File: config.mk
export PLATFORM = ihp-sg13g2
export DESIGN_NAME = factorial_engine
export DESIGN_NICKNAME = d
export VERILOG_FILES = /design/src/rtl/factorial_pkg.sv /design/src/rtl/fact_mul.sv /design/src/rtl/factorial_engine.sv
export SDC_FILE = /design/constraint.sdc
export NUM_CORES = 1
export LEC_CHECK = 0
export ABC_CLOCK_PERIOD_IN_PS = 3500
export BUFFER_PORTS_ARGS = -buffer_cell sg13g2_buf_2
export CORE_UTILIZATION = 45
export CTS_BUF_LIST = sg13g2_buf_16
export CTS_CLUSTER_SIZE = 4
export DETAILED_ROUTE_END_ITERATION = 10
export GPL_TIMING_DRIVEN = 0
export HOLD_SLACK_MARGIN = 0.03
export MAX_ROUTING_LAYER = Metal4
export SYNTH_ARGS = -nofsm -noshare
export SYNTH_HDL_FRONTEND = slang
export SYNTH_SLANG_ARGS = --single-unit
File: constraint.sdc
create_clock -name Clk -period 3.5 [get_ports Clk]
set_clock_uncertainty 0.05 [all_clocks]
set_input_delay 0.35 -clock Clk [delete_from_list [all_inputs] [get_ports Clk]]
set_output_delay 0.35 -clock Clk [all_outputs]
set_load 0.02 [all_outputs]
File: src/rtl/factorial_pkg.sv
// Shared types and default widths for the iterative factorial engine.
package factorial_pkg;

  typedef enum logic [1:0] {
    IDLE = 2'd0,
    MULT = 2'd1,
    DONE = 2'd2
  } state_t;

  localparam int N_W_DEF = 8;
  localparam int R_W_DEF = 16;

endpackage

File: src/rtl/fact_mul.sv
// Combinational N_W x R_W multiplier: low R_W product bits plus an overflow
// flag raised when any of the upper N_W product bits is set.
module fact_mul
  import factorial_pkg::*;
#(
  parameter int N_W = N_W_DEF,
  parameter int R_W = R_W_DEF
) (
  input  logic [R_W-1:0] acc,
  input  logic [N_W-1:0] n,
  output logic [R_W-1:0] lo,
  output logic           ovf
);

  logic [N_W+R_W-1:0] product_s;

  // Form the full-width product, then split it into kept bits and overflow.
  always_comb begin
    product_s = {{N_W{1'b0}}, acc} * {{R_W{1'b0}}, n};
    lo        = product_s[R_W-1:0];
    ovf       = |product_s[N_W+R_W-1:R_W];
  end

endmodule

File: src/rtl/factorial_engine.sv
// Iterative factorial engine: one multiply per clock, sticky overflow flag.
// Optional build macro FACTORIAL_SAT_EN saturates Result to all-ones on overflow.
module factorial_engine
  import factorial_pkg::*;
#(
  parameter int N_W = N_W_DEF,
  parameter int R_W = R_W_DEF
) (
  input  logic           Clk,
  input  logic           Rst,
  input  logic           Start,
  input  logic [N_W-1:0] D_in,
  output logic           Busy,
  output logic           Done,
  output logic [R_W-1:0] Result,
  output logic           Ovf
);

  localparam logic [N_W-1:0] N_ONE = {{(N_W-1){1'b0}}, 1'b1};
  localparam logic [R_W-1:0] R_ONE = {{(R_W-1){1'b0}}, 1'b1};

  state_t         state_r;
  logic [N_W-1:0] n_r;
  logic [R_W-1:0] mul_lo_s;
  logic           mul_ovf_s;
  logic [R_W-1:0] next_res_s;

  fact_mul #(
    .N_W (N_W),
    .R_W (R_W)
  ) u_mul (
    .acc (Result),
    .n   (n_r),
    .lo  (mul_lo_s),
    .ovf (mul_ovf_s)
  );

  // Next accumulator value; the saturating build pins it once overflow is seen.
  always_comb begin
`ifdef FACTORIAL_SAT_EN
    if (Ovf || mul_ovf_s) begin
      next_res_s = {R_W{1'b1}};
    end else begin
      next_res_s = mul_lo_s;
    end
`else
    next_res_s = mul_lo_s;
`endif
  end

  // Control FSM with the operand down-counter and Result/Ovf registers.
  always_ff @(posedge Clk) begin
    if (Rst) begin
      state_r <= IDLE;
      n_r     <= {N_W{1'b0}};
      Result  <= {R_W{1'b0}};
      Busy    <= 1'b0;
      Done    <= 1'b0;
      Ovf     <= 1'b0;
    end else begin
      case (state_r)
        IDLE, DONE: begin
          if (Start) begin
            state_r <= MULT;
            n_r     <= D_in;
            Result  <= R_ONE;
            Ovf     <= 1'b0;
            Busy    <= 1'b1;
            Done    <= 1'b0;
          end else begin
            state_r <= state_r;
            Busy    <= 1'b0;
            Done    <= (state_r == DONE);
          end
        end
        MULT: begin
          // 0 and 1 skip the multiply entirely, so both yield 1.
          if (n_r > N_ONE) begin
            n_r    <= n_r - N_ONE;
            Result <= next_res_s;
            Ovf    <= Ovf | mul_ovf_s;
            Busy   <= 1'b1;
            Done   <= 1'b0;
          end else begin
            state_r <= DONE;
            Busy    <= 1'b0;
            Done    <= 1'b1;
          end
        end
        default: begin
          state_r <= IDLE;
          Busy    <= 1'b0;
          Done    <= 1'b0;
        end
      endcase
    end
  end

endmodule

File: ihp-sg13g2_excerpts/config.mk
# Excerpt of ihp-sg13g2/config.mk
# A value set with ?= is a default, which the design's own settings replace.
export DONT_USE_CELLS += \
sg13g2_lgcp_1 \
sg13g2_sighold \
sg13g2_slgcp_1 \
sg13g2_dfrbp_2
export IO_PLACER_V ?= Metal2
export IO_PLACER_H ?= Metal3
export MIN_ROUTING_LAYER    ?= Metal2
export MAX_ROUTING_LAYER    ?= Metal5
File: ihp-sg13g2_excerpts/tech.lef
# Excerpt of ihp-sg13g2/lef/sg13g2_tech.lef
LAYER Metal2
  TYPE ROUTING ;
  DIRECTION VERTICAL ;
  PITCH 0.48 ;
  WIDTH 0.20 ;
END Metal2
LAYER Metal3
  TYPE ROUTING ;
  DIRECTION HORIZONTAL ;
  PITCH 0.42 ;
  WIDTH 0.20 ;
END Metal3
LAYER Metal4
  TYPE ROUTING ;
  DIRECTION VERTICAL ;
  PITCH 0.48 ;
  WIDTH 0.20 ;
END Metal4
LAYER Metal5
  TYPE ROUTING ;
  DIRECTION HORIZONTAL ;
  PITCH 0.42 ;
  WIDTH 0.20 ;
END Metal5
# Excerpt of ihp-sg13g2/lef/sg13g2_stdcell.lef
SITE CoreSite
  CLASS CORE ;
  SIZE 0.48 BY 3.78 ;
END CoreSite
File: ihp-sg13g2_excerpts/setRC.tcl
# Excerpt of ihp-sg13g2/setRC.tcl
# kohm/um and pF/um, for estimates until the routed wires are extracted.
set_layer_rc -layer Metal2 -resistance 2.53519E-03 -capacitance 1.69121E-04
set_layer_rc -layer Metal3 -resistance 1.54329E-03 -capacitance 1.82832E-04
set_layer_rc -layer Metal4 -resistance 6.31424E-04 -capacitance 1.66454E-04
set_layer_rc -layer Metal5 -resistance 6.84051E-04 -capacitance 8.57431E-05
set_wire_rc -signal -resistance 2.07259E-03 -capacitance 1.73072E-04
set_wire_rc -clock -resistance 2.48603E-03 -capacitance 1.44812E-04
File: ihp-sg13g2_excerpts/cells.lib
/* Excerpt of the cell library that the flow read, with its values unchanged. It holds, for a
   selection of cell families, the type with the most total area after synthesis. Some cells of the
   worst setup path after layout are included. Delay tables are given for some arcs of that path,
   cut to the rows and columns near its slews and loads. Where several tables fit an arc's edges,
   the slowest sets its delay; tables that set no delay on this path are left out. Everything else
   is left out. */
/* ihp-sg13g2/lib/sg13g2_stdcell_typ_1p20V_25C.lib */
library (sg13g2_stdcell_typ_1p20V_25C) {
  delay_model : table_lookup;
  capacitive_load_unit (1,pf);
  leakage_power_unit : "1pW";
  time_unit : "1ns";
  voltage_unit : "1V";
  nom_temperature : 25;
  nom_voltage : 1.2;
  operating_conditions (sg13g2_stdcell_typ_1p20V_25C) {
    process : 1;
    temperature : 25;
    voltage : 1.2;
  }
  lu_table_template (TIMING_DELAY_7x7ds1) {
    variable_1 : input_net_transition;
    variable_2 : total_output_net_capacitance;
  }
  cell (sg13g2_a221oi_1) {
    area : 14.5152;
    pin (Y) {
      direction : "output";
      function : "!((A1*A2)+(B1*B2)+C1)";
      timing () {
        related_pin : "B1";
        timing_sense : negative_unate;
        timing_type : combinational;
        when : "(A1 * !A2 * B2 * !C1)";
        cell_fall (TIMING_DELAY_7x7ds1) {
          index_1 ("0.174, 0.3294");
          index_2 ("0.001, 0.0234");
          values ( \
            "0.0973099, 0.22022", \
            "0.125271, 0.279726" \
          );
        }
      }
    }
    pin (A1) {
      direction : "input";
      capacitance : 0.00296655;
      rise_capacitance : 0.00294125;
      fall_capacitance : 0.00299185;
    }
    pin (A2) {
      direction : "input";
      capacitance : 0.00300247;
      rise_capacitance : 0.00305076;
      fall_capacitance : 0.00295419;
    }
    pin (B1) {
      direction : "input";
      capacitance : 0.00292453;
      rise_capacitance : 0.00291621;
      fall_capacitance : 0.00293285;
    }
    pin (B2) {
      direction : "input";
      capacitance : 0.00302059;
      rise_capacitance : 0.00308525;
      fall_capacitance : 0.00295594;
    }
    pin (C1) {
      direction : "input";
      capacitance : 0.0028559;
      rise_capacitance : 0.00293337;
      fall_capacitance : 0.00277843;
    }
  }
  cell (sg13g2_and2_1) {
    area : 9.072;
    pin (X) {
      direction : "output";
      function : "(A*B)";
      timing () {
        related_pin : "B";
        timing_sense : positive_unate;
        timing_type : combinational;
        cell_fall (TIMING_DELAY_7x7ds1) {
          index_1 ("0.0186, 0.0966, 0.174");
          index_2 ("0.001, 0.0234");
          values ( \
            "0.0614448, 0.117965", \
            "0.0973659, 0.155017", \
            "0.120862, 0.179861" \
          );
        }
      }
    }
    pin (A) {
      direction : "input";
      capacitance : 0.00254256;
      rise_capacitance : 0.00254437;
      fall_capacitance : 0.00254074;
    }
    pin (B) {
      direction : "input";
      capacitance : 0.00253612;
      rise_capacitance : 0.0025895;
      fall_capacitance : 0.00248274;
    }
  }
  cell (sg13g2_buf_2) {
    area : 9.072;
    pin (X) {
      direction : "output";
      function : "A";
      timing () {
        related_pin : "A";
        timing_sense : positive_unate;
        timing_type : combinational;
        cell_rise (TIMING_DELAY_7x7ds1) {
          index_1 ("0.0966, 0.174, 0.3294");
          index_2 ("0.001, 0.0468");
          values ( \
            "0.0935084, 0.164723", \
            "0.117733, 0.190429", \
            "0.152792, 0.229717" \
          );
        }
      }
    }
    pin (A) {
      direction : "input";
      capacitance : 0.00261926;
      rise_capacitance : 0.002663;
      fall_capacitance : 0.00257552;
    }
  }
  cell (sg13g2_dfrbpq_1) {
    area : 48.9888;
    cell_leakage_power : 510.516;
    pin (Q) {
      direction : "output";
      function : "IQ";
      timing () {
        related_pin : "CLK";
        timing_sense : non_unate;
        timing_type : rising_edge;
        cell_rise (TIMING_DELAY_7x7ds1) {
          index_1 ("0.0186, 0.0966");
          index_2 ("0.001, 0.0234, 0.039");
          values ( \
            "0.156312, 0.221556, 0.264872", \
            "0.193883, 0.259702, 0.303134" \
          );
        }
      }
    }
    pin (CLK) {
      direction : "input";
      capacitance : 0.00276968;
      rise_capacitance : 0.00296935;
      fall_capacitance : 0.00253673;
    }
    pin (D) {
      direction : "input";
      capacitance : 0.00141962;
      rise_capacitance : 0.00140953;
      fall_capacitance : 0.00142972;
    }
    pin (RESET_B) {
      direction : "input";
      capacitance : 0.00508666;
      rise_capacitance : 0.00509659;
      fall_capacitance : 0.00507838;
    }
    ff (IQ,IQN) {
      clear : "RESET_B'";
      clocked_on : "CLK";
      next_state : "D";
    }
  }
  cell (sg13g2_nand2_1) {
    area : 7.2576;
    cell_leakage_power : 81.2456;
    pin (Y) {
      direction : "output";
      function : "!(A*B)";
    }
    pin (A) {
      direction : "input";
      capacitance : 0.00288593;
      rise_capacitance : 0.00292764;
      fall_capacitance : 0.00284422;
    }
    pin (B) {
      direction : "input";
      capacitance : 0.00297812;
      rise_capacitance : 0.00309603;
      fall_capacitance : 0.0028602;
    }
  }
  cell (sg13g2_nor2_1) {
    area : 7.2576;
    cell_leakage_power : 82.9235;
    pin (Y) {
      direction : "output";
      function : "!(A+B)";
    }
    pin (A) {
      direction : "input";
      capacitance : 0.00304068;
      rise_capacitance : 0.00301218;
      fall_capacitance : 0.00306918;
    }
    pin (B) {
      direction : "input";
      capacitance : 0.00291906;
      rise_capacitance : 0.00299277;
      fall_capacitance : 0.00284534;
    }
  }
  cell (sg13g2_nor4_1) {
    area : 10.8864;
    pin (Y) {
      direction : "output";
      function : "!(A+B+C+D)";
      timing () {
        related_pin : "B";
        timing_sense : negative_unate;
        timing_type : combinational;
        cell_rise (TIMING_DELAY_7x7ds1) {
          index_1 ("0.0186, 0.0966");
          index_2 ("0.001, 0.0234, 0.039");
          values ( \
            "0.110973, 0.377816, 0.561058", \
            "0.136035, 0.404107, 0.587948" \
          );
        }
      }
    }
    pin (A) {
      direction : "input";
      capacitance : 0.00298675;
      rise_capacitance : 0.0029524;
      fall_capacitance : 0.00302109;
    }
    pin (B) {
      direction : "input";
      capacitance : 0.003003;
      rise_capacitance : 0.00299387;
      fall_capacitance : 0.00301212;
    }
    pin (C) {
      direction : "input";
      capacitance : 0.00297233;
      rise_capacitance : 0.00298617;
      fall_capacitance : 0.00295848;
    }
    pin (D) {
      direction : "input";
      capacitance : 0.00283259;
      rise_capacitance : 0.00292446;
      fall_capacitance : 0.00274073;
    }
  }
  cell (sg13g2_o21ai_1) {
    area : 9.072;
    cell_leakage_power : 126.64;
    pin (Y) {
      direction : "output";
      function : "!((A1+A2)*B1)";
    }
    pin (A1) {
      direction : "input";
      capacitance : 0.00337155;
      rise_capacitance : 0.00346418;
      fall_capacitance : 0.00327892;
    }
    pin (A2) {
      direction : "input";
      capacitance : 0.0033406;
      rise_capacitance : 0.00352754;
      fall_capacitance : 0.00315366;
    }
    pin (B1) {
      direction : "input";
      capacitance : 0.00320963;
      rise_capacitance : 0.00329962;
      fall_capacitance : 0.00311964;
    }
  }
  cell (sg13g2_xnor2_1) {
    area : 14.5152;
    cell_leakage_power : 194.767;
    pin (Y) {
      direction : "output";
      function : "!(A^B)";
      timing () {
        related_pin : "B";
        timing_sense : non_unate;
        timing_type : combinational;
        cell_fall (TIMING_DELAY_7x7ds1) {
          index_1 ("0.0186, 0.0966");
          index_2 ("0.001, 0.0234");
          values ( \
            "0.0417193, 0.137047", \
            "0.0675306, 0.173567" \
          );
        }
      }
    }
    pin (A) {
      direction : "input";
      capacitance : 0.00562179;
      rise_capacitance : 0.00565498;
      fall_capacitance : 0.0055886;
    }
    pin (B) {
      direction : "input";
      capacitance : 0.00508831;
      rise_capacitance : 0.00510961;
      fall_capacitance : 0.00506701;
    }
  }
}
Cells and area after synthesis, for the excerpt's cell types
Instances and area: xnor2_1 (count 130, area of all instances 1887.0 um^2); dfrbpq_1 (count 29, area of all instances 1420.7 um^2); nand2_1 (count 163, area of all instances 1183.0 um^2); o21ai_1 (count 88, area of all instances 798.3 um^2); nor2_1 (count 76, area of all instances 551.6 um^2); and2_1 (count 31, area of all instances 281.2 um^2); buf_2 (count 16, area of all instances 145.2 um^2); a221oi_1 (count 9, area of all instances 130.6 um^2); nor4_1 (count 2, area of all instances 21.8 um^2); types not in the excerpt (26) (count 383, area of all instances 4068.7 um^2); total (count 927, area of all instances 10488.1 um^2).

Cell delays on the worst setup path of the routed design
Loads are pin plus wire capacitance. Wire resistance can move a delay away from a plain table lookup.

Kind: reg-to-reg. Launch clock arrival: 0.1640 ns.

Arc by arc: dfrbpq_1 (pins CLK->Q, edge in and out rise->rise, input wire delay 0.0000 ns, input slew 0.0213 ns, fanout 3, load 0.0117 pF, cell delay 0.1888 ns, arrival at the output 0.3529 ns); buf_4 (pins A->X, edge in and out rise->rise, input wire delay 0.0001 ns, input slew 0.0567 ns, fanout 3, load 0.0172 pF, cell delay 0.1044 ns, arrival at the output 0.4574 ns); buf_1 (pins A->X, edge in and out rise->rise, input wire delay 0.0002 ns, input slew 0.0350 ns, fanout 8, load 0.0417 pF, cell delay 0.1734 ns, arrival at the output 0.6310 ns); buf_2 (pins A->X, edge in and out rise->rise, input wire delay 0.0002 ns, input slew 0.1748 ns, fanout 3, load 0.0193 pF, cell delay 0.1469 ns, arrival at the output 0.7782 ns); buf_1 (pins A->X, edge in and out rise->rise, input wire delay 0.0001 ns, input slew 0.0540 ns, fanout 8, load 0.0463 pF, cell delay 0.1942 ns, arrival at the output 0.9725 ns); nand2_1 (pins B->Y, edge in and out rise->fall, input wire delay 0.0003 ns, input slew 0.1932 ns, fanout 3, load 0.0140 pF, cell delay 0.1495 ns, arrival at the output 1.1223 ns); and2_1 (pins B->X, edge in and out fall->fall, input wire delay 0.0001 ns, input slew 0.1236 ns, fanout 1, load 0.0038 pF, cell delay 0.1129 ns, arrival at the output 1.2352 ns); o21ai_1 (pins A2->Y, edge in and out fall->rise, input wire delay 0.0000 ns, input slew 0.0264 ns, fanout 2, load 0.0184 pF, cell delay 0.1846 ns, arrival at the output 1.4199 ns); xor2_1 (pins A->X, edge in and out rise->rise, input wire delay 0.0005 ns, input slew 0.2108 ns, fanout 1, load 0.0057 pF, cell delay 0.1703 ns, arrival at the output 1.5906 ns); xnor2_1 (pins B->Y, edge in and out rise->rise, input wire delay 0.0000 ns, input slew 0.0892 ns, fanout 3, load 0.0140 pF, cell delay 0.1542 ns, arrival at the output 1.7448 ns); xor2_1 (pins A->X, edge in and out rise->rise, input wire delay 0.0001 ns, input slew 0.1507 ns, fanout 1, load 0.0058 pF, cell delay 0.1547 ns, arrival at the output 1.8996 ns); xnor2_1 (pins B->Y, edge in and out rise->rise, input wire delay 0.0000 ns, input slew 0.0834 ns, fanout 3, load 0.0126 pF, cell delay 0.1428 ns, arrival at the output 2.0424 ns); xor2_1 (pins A->X, edge in and out rise->rise, input wire delay 0.0001 ns, input slew 0.1352 ns, fanout 1, load 0.0056 pF, cell delay 0.1482 ns, arrival at the output 2.1908 ns); xnor2_1 (pins B->Y, edge in and out rise->fall, input wire delay 0.0000 ns, input slew 0.0800 ns, fanout 3, load 0.0136 pF, cell delay 0.1202 ns, arrival at the output 2.3109 ns); nor2_1 (pins A->Y, edge in and out fall->rise, input wire delay 0.0001 ns, input slew 0.1008 ns, fanout 3, load 0.0121 pF, cell delay 0.1354 ns, arrival at the output 2.4464 ns); nor2b_1 (pins A->Y, edge in and out rise->fall, input wire delay 0.0001 ns, input slew 0.1259 ns, fanout 1, load 0.0036 pF, cell delay 0.0573 ns, arrival at the output 2.5039 ns); o21ai_1 (pins A1->Y, edge in and out fall->rise, input wire delay 0.0000 ns, input slew 0.0378 ns, fanout 1, load 0.0050 pF, cell delay 0.1017 ns, arrival at the output 2.6055 ns); and2_1 (pins A->X, edge in and out rise->rise, input wire delay 0.0001 ns, input slew 0.0854 ns, fanout 1, load 0.0045 pF, cell delay 0.1047 ns, arrival at the output 2.7103 ns); buf_4 (pins A->X, edge in and out rise->rise, input wire delay 0.0000 ns, input slew 0.0333 ns, fanout 5, load 0.0320 pF, cell delay 0.1037 ns, arrival at the output 2.8141 ns); nor4_2 (pins A->Y, edge in and out rise->fall, input wire delay 0.0009 ns, input slew 0.0474 ns, fanout 1, load 0.0074 pF, cell delay 0.0487 ns, arrival at the output 2.8637 ns); nor4_1 (pins B->Y, edge in and out fall->rise, input wire delay 0.0001 ns, input slew 0.0557 ns, fanout 1, load 0.0080 pF, cell delay 0.2063 ns, arrival at the output 3.0702 ns); a221oi_1 (pins B1->Y, edge in and out rise->fall, input wire delay 0.0001 ns, input slew 0.1937 ns, fanout 1, load 0.0047 pF, cell delay 0.1217 ns, arrival at the output 3.1920 ns).

Arrival time: 3.1920 ns. Required time: 3.4641 ns. Setup slack: 0.2720 ns.

==> flow_summary.toml <==
[outcome]
outcome = "finished, final reports clean"

[grt]
grtUsageTotal_pct = 13.7
grt_pass1_vias = 6260
globalRouteOverflowTotal = 0
antenna_found_initial = 0
grt_max_degree = 9
grt_pass1_wl_um = 40300

[worst_setup_path]
crit_type = "reg -> reg"
cp_data_arrival_time_ns = 3.19
cp_max_fo = 8
cp.required_ns = 3.46
crit_path_end_kind = "register"
start_kind = "register"

[timing]
relSlewSlack_pct = 76.9
tightest_slew_ns = 0.579
hold_violations = 0
rsz0062_at_grt = "no"
period_needed_ns = 3.23
drv_fanout = 0
fmaxAchievable_ghz = 0.310
fin_crit_sh_pct = 92.2
hold_ws_ns = 0.291
maxSlewViolCount = 0
finalSetupViolCount = 0
fin_ws_ns = 0.272

[floorplanning]
ios = 30
tap_cells = 0
dieHeight_um = 188
std_cell_rows = 40
core_area_um2 = 23000
start_util_pct = 45.6
die_area_um2 = 35200
chipWidth_um = 188

[logic_synthesis]
syn_inst = 927
syn_area_um2 = 10500
ys_warn_count = 1
yosysSeqAreaShare_pct = 13.5
yosysUniqueCellTypes = 35
yosys_register_bits = 29
synth_area_per_cell_um2 = 11.3

[routing]
drt-wirelength-per-cell_um = 24.4
postRouteWirelength_um = 25600
wl_metal2_um = 12800
dr.first_iter.drc_count = 415
route.metal3.wl_um = 11300
drtAntennaViolNets = 0
drc = 0
viasPerCell = 6.05
dr.pass1.iters = 5
wl_metal4_um = 1450
vias = 6344

[power_and_ir_drop]
peakVddDrop_uv = 7160
total_power_mw = 1.30
power_density_nw_per_um2 = 110
p_leak_nw = 738

[final_layout]
multi_input_area_um2 = 8320
syn_to_final_growth_pct = 12.6
n_fill_cell = 1482
register_area_um2 = 1420
finalNonFillerCells = 1049
nets = 1059
drive_above_1_share_pct = 9.44
final_area_um2 = 11800
layout_commonest_cell = "nand2_1"
n_antenna_cell = 0
final_cell_mix = "nand2_1, xnor2_1, o21ai_1, buf_1, nor2_1"

[clock_tree]
cts_hold_buffers = 0
cts-root-buf = "buf_16"
cts_buffer_depth = 2
htree_levels = 3
clk_pin_slew_worst_paths_ns = 0.02
clock-sinks = 29
cts_buffers = 9
clock_latency_ns = 0.17
cts_tree = "built"

[placement]
placedCellCount = 1034
place_area_um2 = 11300
place_congestion = 0.568
portBuffers = 28
dp_hpwl_um = 20600
dp_slack_ns = -0.0358

[min_path]
hp-class = "reg -> reg"

[job]
cap_violations = 0
[flip-flops by register name, indices dropped and copies added (netlist names)]
register,count
Result,16
n_r,8
state_r,2
Busy,1
Done,1
Ovf,1
[power by group]
part           switching [mW]  internal [mW]  total (mW)
combinational           0.196          0.103       0.299
sequential            0.00829          0.474       0.482
clock                   0.148          0.375       0.523
total                   0.352          0.951        1.30
[cells by family after synthesis]
family | share of synthesized area (%)
muxes | 1.38
other | 0.0692
DFF | 13.5
buffers and inverters | 7.39
xor gates and xnor gates | 24.4
and+or+nand+nor | 34.7
AOI/OAI and AO/OA | 18.6
[Yosys cell counts, drive strengths merged]
cell type / n / area (um^2)
a21o: 15 / 191
a21oi: 59 / 546
a221oi: 9 / 131
a22oi: 26 / 282
and2: 31 / 281
and3: 4 / 50.8
and4: 2 / 29.0
buf: 65 / 688
dfrbpq: 29 / 1420
inv: 16 / 87.1
mux2: 8 / 145
nand2: 170 / 1260
nand2b: 23 / 220
nand3: 38 / 345
nand3b: 4 / 50.8
nand4: 9 / 98.0
nor2: 76 / 552
nor2b: 29 / 263
nor3: 16 / 152
nor4: 4 / 65.3
o21ai: 88 / 798
or2: 27 / 245
or3: 1 / 12.7
or4: 1 / 14.5
tiehi: 1 / 7.26
xnor2: 130 / 1890
xor2: 46 / 668
[worst max-delay path: stages, from the launching register on]
cell and delay, ns:
dfrbpq_1 0.19, buf_4 0.10, buf_1 0.17, buf_2 0.15, buf_1 0.19, nand2_1 0.15
and2_1 0.11, o21ai_1 0.18, xor2_1 0.17, xnor2_1 0.15, xor2_1 0.15, xnor2_1 0.14
xor2_1 0.15, xnor2_1 0.12, nor2_1 0.14, nor2b_1 0.06, o21ai_1 0.10, and2_1 0.10
buf_4 0.10, nor4_2 0.05, nor4_1 0.21, a221oi_1 0.12
[per-layer routing]
metal | share of wire [%] | GRT usage [%] | vias to the layer above
Metal3 | 44 | 15.5 | 215
Metal2 | 50 | 24.7 | 2825
Metal4 | 5.7 | 0.277 | 0
Metal1 | - | - | 3304
Metal5 | 0 | - | -
[repair_timing]
action                                  4_1_cts  5_1_grt
resized for setup                             0       15
setup buffers                                 2        1
endpoints found under the setup margin        1        6
pin swaps                                     1        4
[area by class of cell]
| class | instances | share of cell area (%) |
|---|---|---|
| clock inverter | 3 | 0.138 |
| multi-input combinational | 816 | 70.4 |
| tie | 29 | 1.78 |
| buffer | 65 | 5.82 |
| inverter | 16 | 0.737 |
| timing repair buffer | 82 | 5.62 |
| sequential | 29 | 12.0 |
| clock buffer | 9 | 3.46 |
[path summary, 6_finish.rpt]
check	from	endpoint	slack, ns	depth (start not counted)
worst max-delay path	n_r[5]	Ovf	0.27	21
worst min-delay path	Ovf	Ovf	0.29	2
worst max register to register	n_r[5]	Ovf	0.27	21
worst min register to register	Ovf	Ovf	0.29	2
[metrics by stage]
stage,setup TNS (ns),utilization (%)
finish,0,51.3
global route,0,51.3
CTS,0,51.1
detailed placement,-0.0358,49.2
global placement,0,47.6
floorplan,0,-
Note: power is estimated with default switching activity, not from simulation.
